===== src/rtl/counter_read_seq.sv =====
// Burst reader: on a Start rising edge, reads DEPTH words from a sync-read buffer
// and hands each one to a valid/ready consumer, then pulses Done.
//
// state | meaning
// IDLE  | waiting for a Start rising edge
// READ  | issuing buffer reads and presenting words downstream
// DONE  | one-cycle Done pulse, Busy low, then back to IDLE
module counter_read_seq #(
  parameter int DEPTH = 8,
  parameter int AW    = 3,
  parameter int DW    = 8
) (
  input  logic          clk,
  input  logic          rst,
  input  logic          Start,
  output logic          ReadEn,
  output logic [AW-1:0] ReadAddr,
  input  logic [DW-1:0] ReadData,
  output logic [DW-1:0] DataOut,
  output logic          DataValid,
  input  logic          DataReady,
  output logic          Busy,
  output logic          Done,
  output logic          Overrun
);

  typedef enum logic [1:0] {IDLE, READ, DONE} state_t;

  localparam logic [AW:0] DEPTH_IDX = (AW+1)'(DEPTH);

  state_t      state, state_nxt;
  logic [AW:0] idx;
  logic        pend;
  logic        start_d;
  logic        start_edge;
  logic        issue;
  logic        xfer;

  assign start_edge = Start & ~start_d;
  assign xfer       = DataValid & DataReady;
  // Only one read in flight, and only when the output slot is (or is about to be) free.
  assign issue      = (state == READ) & ~pend & (~DataValid | DataReady) & (idx < DEPTH_IDX);

  always_ff @(posedge clk) begin
    if (rst) state <= IDLE;
    else     state <= state_nxt;
  end

  always_comb begin
    state_nxt = state;
    ReadEn    = 1'b0;
    ReadAddr  = '0;
    Busy      = 1'b0;
    Done      = 1'b0;
    case (state)
      IDLE: if (start_edge) state_nxt = READ;
      READ: begin
        Busy   = 1'b1;
        ReadEn = issue;
        if (issue) ReadAddr = idx[AW-1:0];
        if ((idx == DEPTH_IDX) && !pend && xfer) state_nxt = DONE;
      end
      DONE: begin
        Done      = 1'b1;
        state_nxt = IDLE;
      end
      default: state_nxt = IDLE;
    endcase
  end

  always_ff @(posedge clk) begin
    if (rst) begin
      idx       <= '0;
      pend      <= 1'b0;
      start_d   <= 1'b0;
      DataOut   <= '0;
      DataValid <= 1'b0;
      Overrun   <= 1'b0;
    end else begin
      start_d <= Start;
      if (start_edge && (state != IDLE)) Overrun <= 1'b1;

      if ((state == IDLE) && start_edge) begin
        idx  <= '0;
        pend <= 1'b0;
      end else if (issue) begin
        idx  <= idx + 1'b1;
        pend <= 1'b1;
      end else if (pend) begin
        pend <= 1'b0;
      end

      // Data lands one cycle after the strobe; the slot is free by then.
      if (pend) begin
        DataOut   <= ReadData;
        DataValid <= 1'b1;
      end else if (xfer) begin
        DataValid <= 1'b0;
      end
    end
  end

endmodule


===== config.mk =====
export PLATFORM = ihp-sg13g2
export DESIGN_NAME = counter_read_seq
export DESIGN_NICKNAME = d
export VERILOG_FILES = /design/src/rtl/counter_read_seq.sv
export SDC_FILE = /design/constraint.sdc
export NUM_CORES = 1
export LEC_CHECK = 0
export ABC_AREA = 1
export BUFFER_PORTS_ARGS = -buffer_cell sg13g2_buf_2
export CORE_AREA = 20 20 86 102
export CTS_BUF_LIST = sg13g2_buf_8 sg13g2_buf_16
export DETAILED_ROUTE_END_ITERATION = 8
export DIE_AREA = 0 0 106 122
export GPL_TIMING_DRIVEN = 1
export SYNTH_ARGS = -nofsm -noshare
export SYNTH_HDL_FRONTEND = slang
export SYNTH_SLANG_ARGS = --single-unit

===== constraint.sdc =====
create_clock -name clk -period 3 [get_ports clk]
set_clock_uncertainty 0.2 [all_clocks]
set_input_delay 0.6 -clock clk [delete_from_list [all_inputs] [get_ports clk]]
set_output_delay 0.6 -clock clk [all_outputs]
set_load 0.01 [all_outputs]

===== ihp-sg13g2_excerpts/config.mk =====
# Excerpt of ihp-sg13g2/config.mk
# The design's config.mk overrides what is set with ?=.
export DONT_USE_CELLS += \
sg13g2_lgcp_1 \
sg13g2_sighold \
sg13g2_slgcp_1 \
sg13g2_dfrbp_2
export CORE_MARGIN ?= 17.5
export PLACE_DENSITY ?= 0.65
export MIN_ROUTING_LAYER    ?= Metal2
export MAX_ROUTING_LAYER    ?= Metal5

===== ihp-sg13g2_excerpts/tech.lef =====
# Excerpt of ihp-sg13g2/lef/sg13g2_tech.lef
LAYER Metal1
  TYPE ROUTING ;
  DIRECTION HORIZONTAL ;
  PITCH 0.42 ;
  WIDTH 0.16 ;
END Metal1
LAYER Metal2
  TYPE ROUTING ;
  DIRECTION VERTICAL ;
  PITCH 0.48 ;
  WIDTH 0.20 ;
END Metal2
LAYER Metal3
  TYPE ROUTING ;
  DIRECTION HORIZONTAL ;
  PITCH 0.42 ;
  WIDTH 0.20 ;
END Metal3
LAYER Metal4
  TYPE ROUTING ;
  DIRECTION VERTICAL ;
  PITCH 0.48 ;
  WIDTH 0.20 ;
END Metal4
LAYER Metal5
  TYPE ROUTING ;
  DIRECTION HORIZONTAL ;
  PITCH 0.42 ;
  WIDTH 0.20 ;
END Metal5
# Excerpt of ihp-sg13g2/lef/sg13g2_stdcell.lef
SITE CoreSite
  CLASS CORE ;
  SIZE 0.48 BY 3.78 ;
END CoreSite

===== ihp-sg13g2_excerpts/setRC.tcl =====
# Excerpt of ihp-sg13g2/setRC.tcl
# Resistance in kohm and capacitance in pF, per um of wire. Final timing uses extracted values instead.
set_layer_rc -layer Metal2 -resistance 2.53519E-03 -capacitance 1.69121E-04
set_layer_rc -layer Metal3 -resistance 1.54329E-03 -capacitance 1.82832E-04
set_layer_rc -layer Metal4 -resistance 6.31424E-04 -capacitance 1.66454E-04
set_layer_rc -layer Metal5 -resistance 6.84051E-04 -capacitance 8.57431E-05
set_wire_rc -signal -resistance 2.07259E-03 -capacitance 1.73072E-04
set_wire_rc -clock -resistance 2.48603E-03 -capacitance 1.44812E-04

===== ihp-sg13g2_excerpts/cells.lib =====
/* Excerpt of the cell library that the flow read, with its values unchanged. Cells: for some kinds
   of gate, the type with the most total area after synthesis of the first run. Some cells of the
   worst setup path after layout of the first run are included. Some of that path's arcs have their
   delay table, in full. Further tables are examples, with their first few index points only.
   Everything else is left out. */
/* ihp-sg13g2/lib/sg13g2_stdcell_typ_1p20V_25C.lib */
library (sg13g2_stdcell_typ_1p20V_25C) {
  delay_model : table_lookup;
  capacitive_load_unit (1,pf);
  leakage_power_unit : "1pW";
  time_unit : "1ns";
  voltage_unit : "1V";
  nom_temperature : 25;
  nom_voltage : 1.2;
  operating_conditions (sg13g2_stdcell_typ_1p20V_25C) {
    process : 1;
    temperature : 25;
    voltage : 1.2;
  }
  power_lut_template (POWER_7x7ds1) {
    variable_1 : input_transition_time;
    variable_2 : total_output_net_capacitance;
  }
  lu_table_template (TIMING_DELAY_7x7ds1) {
    variable_1 : input_net_transition;
    variable_2 : total_output_net_capacitance;
  }
  power_lut_template (passive_POWER_7x1ds1) {
    variable_1 : input_transition_time;
  }
  cell (sg13g2_a21oi_1) {
    area : 9.072;
    cell_leakage_power : 114.477;
    pin (Y) {
      direction : "output";
      function : "!((A1*A2)+B1)";
      internal_power () {
        related_pin : "B1";
        rise_power (POWER_7x7ds1) {
          index_1 ("0.0186, 0.0966");
          index_2 ("0.001, 0.0234");
          values ( \
            "0.00220478, 0.00264468", \
            "0.00214634, 0.00240001" \
          );
        }
      }
    }
    pin (A1) {
      direction : "input";
      capacitance : 0.00301392;
      rise_capacitance : 0.00298592;
      fall_capacitance : 0.00304192;
    }
    pin (A2) {
      direction : "input";
      capacitance : 0.00304949;
      rise_capacitance : 0.00309582;
      fall_capacitance : 0.00300316;
    }
    pin (B1) {
      direction : "input";
      capacitance : 0.00287829;
      rise_capacitance : 0.0029488;
      fall_capacitance : 0.00280779;
    }
  }
  cell (sg13g2_buf_2) {
    area : 9.072;
    pin (X) {
      direction : "output";
      function : "A";
      timing () {
        related_pin : "A";
        timing_sense : positive_unate;
        timing_type : combinational;
        cell_rise (TIMING_DELAY_7x7ds1) {
          index_1 ("0.0186, 0.0966, 0.174, 0.3294, 0.6408, 1.263, 2.5074");
          index_2 ("0.001, 0.0468, 0.078, 0.1296, 0.216, 0.36, 0.6");
          values ( \
            "0.0560683, 0.126202, 0.169967, 0.241918, 0.362315, 0.562233, 0.895548", \
            "0.0935084, 0.164723, 0.20844, 0.280341, 0.400506, 0.601202, 0.934418", \
            "0.117733, 0.190429, 0.234213, 0.306203, 0.42641, 0.626761, 0.960431", \
            "0.152792, 0.229717, 0.272788, 0.344359, 0.46425, 0.664215, 0.997503", \
            "0.200937, 0.287749, 0.330368, 0.401223, 0.520785, 0.719891, 1.05289", \
            "0.26609, 0.368462, 0.411913, 0.48229, 0.601108, 0.800279, 1.13212", \
            "0.354724, 0.48041, 0.528316, 0.600564, 0.719995, 0.917843, 1.24889" \
          );
        }
      }
    }
    pin (A) {
      direction : "input";
      capacitance : 0.00261926;
      rise_capacitance : 0.002663;
      fall_capacitance : 0.00257552;
    }
  }
  cell (sg13g2_dfrbpq_1) {
    area : 48.9888;
    cell_leakage_power : 510.516;
    pin (Q) {
      direction : "output";
      function : "IQ";
    }
    pin (CLK) {
      direction : "input";
      capacitance : 0.00276968;
      rise_capacitance : 0.00296935;
      fall_capacitance : 0.00253673;
      internal_power () {
        rise_power (passive_POWER_7x1ds1) {
          index_1 ("0.0186, 0.0966, 0.174");
          values ( \
            "0.0110468, 0.0106605, 0.0106869" \
          );
        }
      }
    }
    pin (D) {
      direction : "input";
      capacitance : 0.00141962;
      rise_capacitance : 0.00140953;
      fall_capacitance : 0.00142972;
    }
    pin (RESET_B) {
      direction : "input";
      capacitance : 0.00508666;
      rise_capacitance : 0.00509659;
      fall_capacitance : 0.00507838;
    }
    ff (IQ,IQN) {
      clear : "RESET_B'";
      clocked_on : "CLK";
      next_state : "D";
    }
  }
  cell (sg13g2_inv_1) {
    area : 5.4432;
    cell_leakage_power : 63.0032;
    pin (Y) {
      direction : "output";
      function : "!(A)";
      timing () {
        related_pin : "A";
        timing_sense : negative_unate;
        timing_type : combinational;
        cell_fall (TIMING_DELAY_7x7ds1) {
          index_1 ("0.0186, 0.0966, 0.174, 0.3294, 0.6408, 1.263, 2.5074");
          index_2 ("0.001, 0.0234, 0.039, 0.0648, 0.108, 0.18, 0.3");
          values ( \
            "0.0198838, 0.0721482, 0.106608, 0.163526, 0.258838, 0.417664, 0.68239", \
            "0.0396842, 0.11785, 0.155482, 0.21366, 0.309006, 0.467732, 0.732414", \
            "0.0504068, 0.151895, 0.196172, 0.259858, 0.357974, 0.517016, 0.781368", \
            "0.0639681, 0.20284, 0.259958, 0.33725, 0.447722, 0.613551, 0.87889", \
            "0.0825663, 0.278092, 0.355484, 0.457674, 0.59548, 0.788178, 1.07181", \
            "0.10692, 0.382434, 0.493138, 0.633677, 0.820791, 1.06594, 1.40599", \
            "0.138582, 0.518518, 0.678865, 0.883179, 1.1421, 1.4823, 1.92415" \
          );
        }
      }
    }
    pin (A) {
      direction : "input";
      capacitance : 0.00286745;
      rise_capacitance : 0.0029192;
      fall_capacitance : 0.00281571;
    }
  }
  cell (sg13g2_nand2_1) {
    area : 7.2576;
    cell_leakage_power : 81.2456;
    pin (Y) {
      direction : "output";
      function : "!(A*B)";
    }
    pin (A) {
      direction : "input";
      capacitance : 0.00288593;
      rise_capacitance : 0.00292764;
      fall_capacitance : 0.00284422;
    }
    pin (B) {
      direction : "input";
      capacitance : 0.00297812;
      rise_capacitance : 0.00309603;
      fall_capacitance : 0.0028602;
    }
  }
  cell (sg13g2_o21ai_1) {
    area : 9.072;
    cell_leakage_power : 126.64;
    pin (Y) {
      direction : "output";
      function : "!((A1+A2)*B1)";
    }
    pin (A1) {
      direction : "input";
      capacitance : 0.00337155;
      rise_capacitance : 0.00346418;
      fall_capacitance : 0.00327892;
    }
    pin (A2) {
      direction : "input";
      capacitance : 0.0033406;
      rise_capacitance : 0.00352754;
      fall_capacitance : 0.00315366;
    }
    pin (B1) {
      direction : "input";
      capacitance : 0.00320963;
      rise_capacitance : 0.00329962;
      fall_capacitance : 0.00311964;
    }
  }
}

---- Word level (Yosys, flattened, before mapping) ----
Cells that the tools add are included.
W data, S select, Z words.
storage, ports and cells
  output and inout bits ................... 16
  word-level logic and storage cells ...... 44
  register bits ........................... 18
  input bits .............................. 12
cells by class
  mux-type cells .......................... 11
  reductions and logical operators ........ 10
  equality and inequality tests ........... 5
  magnitude comparators ................... 1
  bitwise gates (word level) .............. 9
  add/sub/neg operators ................... 1
operators with widths
  operator               count
  $mux W1                6
  $mux W3                2
  $and A1 B1 Y1          5
  $add A4 B1 Y4 const B  1
  $eq A4 B4 Y1 const B   1
  $logic_and A1 B1 Y1    4
  $lt A4 B4 Y1 const B   1
  $mux W2                2
  $pmux W2 S2            1
  $reduce_bool A2 Y1     2
  $not A1 Y1             3
  $eq A2 B1 Y1 const B   1
  $eq A2 B2 Y1 const B   1
  $logic_not A2 Y1       1
  $ne A2 B1 Y1 const B   1
  $ne A2 B2 Y1 const B   1
  $reduce_and A2 Y1      1
  $reduce_or A2 Y1       1
  $logic_not A1 Y1       1
  $or A1 B1 Y1           1

---- Logic depth before layout (Yosys ltp) ----
Gate-level depths: netlist of the first run.
  word-level depth ........................ 6
  mapped depth ............................ 7
  mapped depth without buffers ............ 7

---- Worst setup path after synthesis of the first run ----
OpenSTA, ideal clock, no wires.
  kind .................................... input -> output
  start ................................... input port DataReady
  end ..................................... output port ReadAddr[1]
  arrival ................................. 0.990 ns
  stages .................................. 4
  data required time ...................... 2.200 ns
  path buffers ............................ 0
  path slack .............................. 1.210 ns
  cells stage by stage .................... inv_1 > nand2_1 > nand3_1 > nor2b_1
on the way
  cells in the longest elaborated chain, start to end .. 5
RTL lines
  element                     line  text
  from (decl)                 21    input logic DataReady,
  $or A1 B1 Y1                42    assign issue = (state == READ) & ~pend & (~DataValid | DataReady) & (idx < DEPTH_IDX);
  $and A1 B1 Y1 (2 in a row)  42
  $mux W3                     60    if (issue) ReadAddr = idx[AW-1:0];
  $mux W3                     55    case (state)
  to (decl)                   17    output logic [AW-1:0] ReadAddr,
No other way between the ends.

---- Worst setup path in the final report of the first run ----
Ends and elaborated chain as after synthesis.

---- Use of the excerpt's cells after synthesis of the first run ----
instances and area
  cell              count  area (µm²)
  dfrbpq_1          18     881.8
  a21oi_1           13     117.9
  nand2_1           12     87.1
  inv_1             15     81.6
  o21ai_1           9      81.6
  other types (12)  30     303.0
  total             97     1553.1

---- Worst setup path after layout of the first run, arc by arc ----
Loads are pin plus wire capacitance. Wire resistance can move a delay away from a plain table lookup.
launch
  kind .................................... input -> output
  input arrival ........................... 0.6000 ns
arc by arc
  cell     pins    edge in and out  input wire delay (ns)  slew at the input (ns)  load (pF)  cell delay (ns)  output arrival (ns)
  buf_2    A -> X  rise -> rise     0.0000                 0.0001                  0.0035     0.0510           0.6511
  inv_1    A -> Y  rise -> fall     0.0000                 0.0187                  0.0120     0.0456           0.6967
  nand2_1  A -> Y  fall -> rise     0.0001                 0.0417                  0.0091     0.0545           0.7512
  nand3_1  B -> Y  rise -> fall     0.0001                 0.0562                  0.0282     0.2340           0.9854
  nor2b_1  A -> Y  fall -> rise     0.0003                 0.2481                  0.0036     0.0998           1.0855
  buf_2    A -> X  rise -> rise     0.0000                 0.0839                  0.0125     0.1053           1.1908
at the end point
  arrival ................................. 1.1909 ns
  data required time ...................... 2.2000 ns
  path slack .............................. 1.0091 ns

==> results of run 1 <==
final cells by class:
type,count,area [um2],area share
flip-flops and latches,18,882,0.437
repair buffers,30,267,0.132
clock inverters,2,10.9,0.00539
tie cells,18,131,0.0647
clock buffers,5,118,0.0584
inverters,16,88.9,0.0440
multi-input cells,60,523,0.259
cells in the mapped netlist, drive strengths merged:
cell	instances	area, um2
dfrbpq	18	882
inv	16	88.9
a21oi	13	118
nand2	12	87.1
nor2	11	90.7
o21ai	9	81.6
nor2b	6	58.1
nor3	4	36.3
buf	2	52.6
nand2b	2	18.1
nand3	2	18.1
tiehi	1	7.26
xnor2	1	14.5
cell usage in the layout, fill, tap and decap left out, drive strengths merged:
master  synthesis  final
nor3            4      4
nand3           2      2
xnor2           1      1
dfrbpq         18     18
nor2           11     11
nand2          12     12
nor2b           6      6
inv            16     18
o21ai           9      9
tiehi           1     18
buf             2     35
nand2b          2      2
a21oi          13     13
per-layer routing:
layer | part of all wire | wire length (um) | vias to the layer above | track usage
Metal1 | - | - | 405 | -
Metal5 | 0.00034 | 1 | - | 0
Metal2 | 0.55 | 1620 | 274 | 0.0884
Metal4 | 0.0092 | 27 | 2 | 0
Metal3 | 0.44 | 1290 | 10 | 0.0575
kinds of logic (layout without fill, tap and decap cells):
family / count (synthesis) / count (layout)
buf+inv: 18 / 53
xor+xnor: 1 / 1
other cells: 1 / 18
flops: 18 / 18
simple gates: 37 / 37
compound gates: 22 / 22
worst reg2reg max path: stages, from the launching register on:
cell      delay [ps]
dfrbpq_1         200
inv_2             50
nor2_2            70
nand3_1          240
nor2b_2          100
nor2_1            60
nor2_2            40
power breakdown:
| group | switching [mW] | internal (mW) |
|---|---|---|
| logic | 0.0249 | 0.0190 |
| registers | 0.00549 | 0.341 |
| clock network | 0.0639 | 0.124 |
| total | 0.0943 | 0.485 |
stage by stage:
| step | setup WS, ps | utilization | cells |
|---|---|---|---|
| 2_1_floorplan | 1210 | - | 114 |
| 3_3_place_gp | 1030 | 0.380 | 142 |
| 3_5_place_dp | 1000 | 0.380 | 142 |
| 4_1_cts | 1000 | 0.406 | 149 |
| 5_1_grt | 945 | 0.406 | 149 |
| 6_report | 1010 | 0.406 | 149 |
worst max-delay path by stage:
| stage | from | slack, ps | end | depth (start not counted) |
|---|---|---|---|---|
| 6_report | DataReady | 1010 | ReadAddr[1] | 6 |
| 5_1_grt | DataReady | 950 | ReadAddr[1] | 6 |
| 4_1_cts | DataReady | 1000 | ReadAddr[1] | 6 |
| 3_5_place_dp | DataReady | 1000 | ReadAddr[1] | 6 |
| 3_3_place_gp | DataReady | 1030 | ReadAddr[1] | 6 |
| 2_1_floorplan | DataReady | 1210 | ReadAddr[1] | 4 |
flip-flops by register name (all words and copies together) (netlist names):
signal     count
DataValid      1
start_d        1
Overrun        1
state          2
DataOut        8
pend           1
idx            4
==> flow_summary_export.csv, run 1 <==
group,metric,value,unit
place,gp_congestion,0.545,
detailed_routing,dr_total_vias,691,
floorplanning,taps,0,
final_layout,num-fill-cells,325,
detailed_routing,wl_per_cell,19.7,um
grt,grt_overflow,0,
timing,period_minus_slack,1990,ps
pwr,power_density,287,nW/um2
place,place_area,1890,um2
synth,synthMuxAreaShare,0,
final_layout,final_nets,161,
clock_network,clkTransAtPathRegs,20,ps
synth,syn_area,1550,um2
final_layout,syn_to_final_growth,30.0,%
timing,timing.final.crit_share,0.664,
timing,whs,88.8,ps
hold_path,hp-class,"flip-flop to flip-flop",
synth,ys_seq_area_frac,0.568,
final_layout,diodes,0,
detailed_routing,firstDrtPassIters,4,
job,drv_cap,0,
critical_path,r2r-start,"state[0]$_SDFFE_PP0P_",
synth,ys.warnings.count,1,
grt,grt_pass1_wl,4550,um
hold_path,hold_depth,2,
timing,drv_fanout,0,
timing,worstMarginPinSlew,248,ps
critical_path,worst_r2r_endpoint,"idx[1]$_SDFFE_PP0P_",
critical_path,worstSetupPathType,"primary input to primary output",
grt,antenna_found_initial,0,
synth,synth-seq-cells,18,
floorplanning,start_util,0.312,
synth,synth_area_per_cell,16.0,um2
pwr,leakagePower,191,nW
timing,slew_headroom,0.901,
hold_path,holdPathEnd,"Overrun$_SDFFE_PP0P_",
critical_path,reg2reg_slack,1930,ps
clock_network,cts_max_level,2,
timing,setup_tns,0,ps
critical_path,critical_path.max_stage_delay,230,ps
critical_path,critPathSlowestCell,"nand3_1",
critical_path,cp_data_arrival_time,1190,ps
critical_path,cp_num_buf_inv,3,
place,io_buffer_count,27,
clock_network,cts_buffer_depth,2,
clock_network,cts_root_buffer,"buf_8",
clock_network,clock_latency,140,ps
clock_network,cts_made_buffers,5,
timing,setup_violations,0,
critical_path,crit_fanout,6,
critical_path,path_cells,"buf_2 -> inv_1 -> nand2_1 -> nand3_1 -> nor2b_1 -> buf_2",
critical_path,worstSetupStartpointType,"primary input",
floorplanning,ios,28,
floorplanning,num_rows,20,
critical_path,worst_path_dominant_cell_family,"simple AND/OR/NAND/NOR gates",
critical_path,end_kind,"primary output",
synth,synth_comb_area_leader,"simple AND/OR/NAND/NOR gates",
clock_network,cts_tree,"built",
floorplanning,coreArea,4970,um2
timing,rsz0062_at_grt,"no",
floorplanning,die_h,122,um
grt,grtUsageTotal,0.0355,
pwr,finalPower,0.579,mW
critical_path,critPathMostFrequentCell,"buf_2",
grt,grt_max_degree,9,
synth,synthXorXnorAreaFrac,0.00935,
pwr,vdd_drop_max,0.0105,V
final_layout,layout-drive-gt1-share,0.248,
synth,synthCells,97,
synth,synth_cell_types,17,
clock_network,clock_sinks,18,
timing,max_freq,502,MHz
final_layout,final_cell_area,2020,um2
hold_path,min_from,"Overrun$_SDFFE_PP0P_",
detailed_routing,drtAntennaViolNets,0,
grt,grt_pass1_vias,765,
synth,synth-compound-area-share,0.129,
floorplanning,dieArea,12900,um2
place,dp_hpwl,2440,um
synth,yosys.area_share.simple,0.199,
run_status,outcome,"finished, final reports clean",
detailed_routing,routed_wl,2940,um
floorplanning,die_w,106,um
timing,finalHoldViolations,0,
clock_network,cts_resized,0,
clock_network,hold_buffers,0,
detailed_routing,vias_per_cell,4.64,
critical_path,ff2ff_path_depth,6,
critical_path,required,2200,ps
detailed_routing,drc,0,
timing,maxSlewViolCount,0,
clock_network,postCtsSetupBuffers,0,
detailed_routing,drt_iter0_drc,32,
Power figures use the tool's default switching activity.
==> run 2: changes to the inputs <==
Clock period 3 ns to 1.83 ns, I/O delays scaled along.
==> run 2 against run 1 <==
Compared with the run above: clock power increased by 62%; utilization stayed put; wire length down 2.9%; combinational power grew 62%.
==> flow_summary_export.csv, run 2 (synthesis results as in run 1) <==
group,metric,value,unit
run_status,outcome,"finished, final reports clean",
floorplanning,dieArea,12900,um2
pwr,finalPower,0.947,mW
detailed_routing,dr_total_vias,717,
detailed_routing,drt_iter0_drc,28,
place,io_buffer_count,27,
floorplanning,num_rows,20,
floorplanning,die_w,106,um
floorplanning,ios,28,
detailed_routing,drc,0,
final_layout,syn_to_final_growth,30.0,%
timing,setup_violations,0,
place,gp_congestion,0.545,
critical_path,ff2ff_path_depth,6,
timing,slew_headroom,0.901,
detailed_routing,firstDrtPassIters,3,
pwr,vdd_drop_max,0.00305,V
timing,maxSlewViolCount,0,
job,drv_cap,0,
critical_path,worstSetupPathType,"primary input to primary output",
grt,grtUsageTotal,0.0343,
floorplanning,taps,0,
grt,grt_pass1_wl,4500,um
final_layout,diodes,0,
critical_path,worstSetupStartpointType,"primary input",
final_layout,reg.largest.list,"DataOut: 8 flops, idx: 4 flops, state: 2 flops",
floorplanning,coreArea,4970,um2
grt,grt_pass1_vias,744,
clock_network,cts_made_buffers,5,
detailed_routing,routed_wl,2860,um
floorplanning,start_util,0.312,
timing,timing.final.crit_share,0.828,
grt,antenna_found_initial,0,
timing,setup_tns,0,ps
clock_network,cts_max_level,2,
clock_network,clkTransAtPathRegs,20,ps
grt,grt_max_degree,9,
timing,worstMarginPinSlew,247,ps
clock_network,postCtsSetupBuffers,0,
critical_path,end_kind,"primary output",
timing,period_minus_slack,1520,ps
final_layout,final_nets,161,
detailed_routing,drtAntennaViolNets,0,
clock_network,cts_resized,0,
critical_path,required,1260,ps
final_layout,layout_commonest_cell,"buf_2",
clock_network,cts_tree,"built",
pwr,power_density,469,nW/um2
place,dp_hpwl,2360,um
grt,grt_overflow,0,
floorplanning,die_h,122,um
timing,drv_fanout,0,
critical_path,cp_data_arrival_time,950,ps
final_layout,fin_cells,149,
pwr,leakagePower,190,nW
clock_network,clock_latency,140,ps
clock_network,cts_buffer_depth,2,
detailed_routing,vias_per_cell,4.81,
clock_network,hold_buffers,0,
final_layout,layout-drive-gt1-share,0.248,
timing,max_freq,660,MHz
detailed_routing,wl_per_cell,19.2,um
critical_path,crit_fanout,6,
final_layout,layout_common_cells,"27 x buf_2, 18 x dfrbpq_1, 18 x tiehi, 17 x inv_1, 13 x a21oi_1",
clock_network,cts_root_buffer,"buf_8",
place,dp.cells,142,
timing,finalHoldViolations,0,
final_layout,regMostFlops,"DataOut",
hold_path,hp-class,"flip-flop to flip-flop",
hold_path,hold_depth,2,
timing,rsz0062_at_grt,"no",
clock_network,clock_sinks,18,
final_layout,utilization,0.406,
final_layout,largest_reg_flops,8,
==> run 2: critical path: stages <==
cell and delay (ps):
buf_2 50, inv_1 40, nand2_1 50, nand3_1 230
nor2b_2 100, buf_2 110
==> run 2: path summary, 6_finish.rpt <==
| kind | from | to | slack, ps |
|---|---|---|---|
| max | DataReady | ReadAddr[0] | 320 |
| min | Overrun$_SDFFE_PP0P_ | Overrun$_SDFFE_PP0P_ | 90 |
| max reg2reg | state[0]$_SDFFE_PP0P_ | idx[1]$_SDFFE_PP0P_ | 750 |
| min reg2reg | Overrun$_SDFFE_PP0P_ | Overrun$_SDFFE_PP0P_ | 90 |
==> run 2: area by class of cell <==
type | instances | area (um2)
Tie cell | 18 | 131
Multi-Input combinational cell | 60 | 523
Timing Repair Buffer | 30 | 267
Clock buffer | 5 | 118
Clock inverter | 2 | 10.9
Fill cell | 331 | 2950
Sequential cell | 18 | 882
Inverter | 16 | 88.9
==> run 2: stage by stage <==
stage	instance area [um2]	hold slack (ps)	worst slack (ps)
floorplan	1680	92.8	508
global placement	1890	82.4	327
detailed placement	1890	91.2	311
CTS	2020	98.4	309
global route	2020	115	249
finish	2020	92.6	315
==> run 2: layer usage <==
layer	up-vias	wire (um)	global-route usage
Metal1	406	-	-
Metal2	311	1510	0.0803
Metal3	0	1350	0.0595
Metal4	0	0	0
Metal5	-	0	0
==> run 2: where the power goes <==
group / internal, mW / switching [mW] / total, mW
Clock: 0.204 / 0.102 / 0.307
Sequential: 0.560 / 0.00921 / 0.569
Combinational: 0.0311 / 0.0402 / 0.0713
Total: 0.795 / 0.152 / 0.947
==> run 3: changes to the inputs <==
Clock period 1.83 ns to 1.2 ns, I/O delays scaled along.
==> run 3 against run 2 <==
Compared with the run above: combinational power up 81%; wire length up 3.0%; via count up 6.3%; flip-flop and latch count unchanged; first-iteration DRC count down 29%; register-to-register slack worse by 600 ps; worst setup slack worse by 310 ps.
==> flow_summary_export.csv, run 3 (synthesis results as in run 1) <==
group,metric,value,unit
final_layout,layout_commonest_cell,"buf_2",
floorplanning,taps,0,
timing,finalHoldViolations,0,
place,io_buffer_count,27,
critical_path,required,760,ps
clock_network,cts_buffer_depth,2,
floorplanning,num_rows,20,
detailed_routing,wl_per_cell,18.4,um
grt,grt_max_degree,9,
clock_network,clock_sinks,18,
final_layout,num-fill-cells,321,
detailed_routing,routed_wl,2940,um
timing,setup_violations,0,
critical_path,end_kind,"primary output",
timing,drv_fanout,0,
run_status,outcome,"finished, final reports clean",
detailed_routing,drc,0,
hold_path,hp-class,"primary input to flip-flop",
final_layout,regMostFlops,"DataOut",
clock_network,cts_tree,"built",
clock_network,clkTransAtPathRegs,20,ps
grt,grt_pass1_wl,4740,um
clock_network,cts_made_buffers,5,
floorplanning,die_w,106,um
timing,whs,58.0,ps
floorplanning,dieArea,12900,um2
critical_path,crit_fanout,3,
pwr,power_density,690,nW/um2
detailed_routing,vias_per_cell,4.76,
job,drv_cap,0,
final_layout,layout_common_cells,"27 x buf_2, 18 x tiehi, 17 x inv_1, 15 x dfrbpq_1",
grt,grtUsageTotal,0.0365,
grt,antenna_found_initial,0,
timing,period_minus_slack,1200,ps
grt,grt_pass1_vias,795,
final_layout,diodes,0,
final_layout,syn_to_final_growth,36.7,%
timing,maxSlewViolCount,0,
pwr,finalPower,1.46,mW
detailed_routing,drt_iter0_drc,20,
detailed_routing,drtAntennaViolNets,0,
final_layout,reg.largest.list,"DataOut: 8 flops, idx: 4 flops, state: 2 flops",
critical_path,critPathSlowestCell,"dfrbpq_2",
pwr,leakagePower,186,nW
grt,grt_overflow,0,
floorplanning,start_util,0.312,
final_layout,largest_reg_flops,8,
clock_network,clock_latency,140,ps
timing,slew_headroom,0.936,
detailed_routing,firstDrtPassIters,4,
final_layout,final_nets,172,
timing,max_freq,834,MHz
timing,worstMarginPinSlew,159,ps
final_layout,multi_input_area,530,um2
critical_path,worstSetupStartpointType,"flip-flop",
timing,timing.final.crit_share,1.00,
critical_path,worstSetupPathType,"flip-flop to primary output",
critical_path,worst_path_dominant_cell_family,"buffers and inverters",
critical_path,critical_path.max_stage_delay,190,ps
clock_network,cts_root_buffer,"buf_8",
floorplanning,die_h,122,um
final_layout,seqCellArea,887,um2
clock_network,cts_max_level,2,
critical_path,cp_data_arrival_time,760,ps
place,gp_congestion,0.547,
floorplanning,coreArea,4970,um2
final_layout,layout-drive-gt1-share,0.269,
pwr,vdd_drop_max,0.0179,V
floorplanning,ios,28,
clock_network,hold_buffers,0,
critical_path,path_cells,"inv_4 -> nor2_2 -> nand3_1 -> buf_4 -> nor2b_1 -> buf_2",
critical_path,cp_num_buf_inv,3,
place,dp_hpwl,2450,um
timing,rsz0062_at_grt,"yes",
detailed_routing,dr_total_vias,762,
-- run 3: area by class of cell --
class,instances,area share
inverter,16,0.0436
sequential,18,0.418
clock inverter,2,0.00513
multi-input combinational,60,0.250
tie,18,0.0615
timing repair buffer,41,0.167
clock buffer,5,0.0556
-- run 3: per-layer routing --
layer   global-route usage  wire length (um)  vias up
Metal5                   0                 0        -
Metal1                   -                 -      428
Metal3              0.0566              1320       13
Metal4                   0                49        0
Metal2              0.0942              1570      321
-- run 3: path summary, 6_finish.rpt --
kind | slack (ps) | depth (start not counted) | from | to
setup / recovery | 0.3 | 6 | state[0]$_SDFFE_PP0P_ | ReadAddr[1]
hold / removal | 60 | 2 | rst | Overrun$_SDFFE_PP0P_
setup reg to reg | 150 | 8 | state[0]$_SDFFE_PP0P_ | idx[0]$_SDFFE_PP0P_
hold reg to reg | 90 | 2 | Overrun$_SDFFE_PP0P_ | Overrun$_SDFFE_PP0P_
-- run 3: worst register-to-register path: stages (launching register included) --
cell	delay (ps)
dfrbpq_2	190
inv_4	30
nor2_2	60
buf_1	90
nand2_1	60
nor2b_2	60
buf_1	100
nand2b_1	60
a21oi_1	70
-- run 3: power by group --
part           internal (mW)  switching, mW
registers              0.855         0.0123
clock network          0.311          0.157
logic                 0.0594         0.0691
-- run 3: what timing repair did --
item	CTS	global route
cloned	0	0
setup endpoints to repair	3	4
setup buffers	5	1
pin swaps	2	2
gates resized for setup	4	2
-- run 3: stage by stage --
step	setup slack, ps	setup TNS (ps)	area, um2	util	std cells
floorplan	116	0	1680	-	114
global placement	21.0	0	1930	0.388	147
detailed placement	4.10	0	1930	0.388	147
CTS	-13.2	-22.9	2110	0.424	159
global route	-79.2	-237	2120	0.427	160
finish	0.324	0	2120	0.427	160
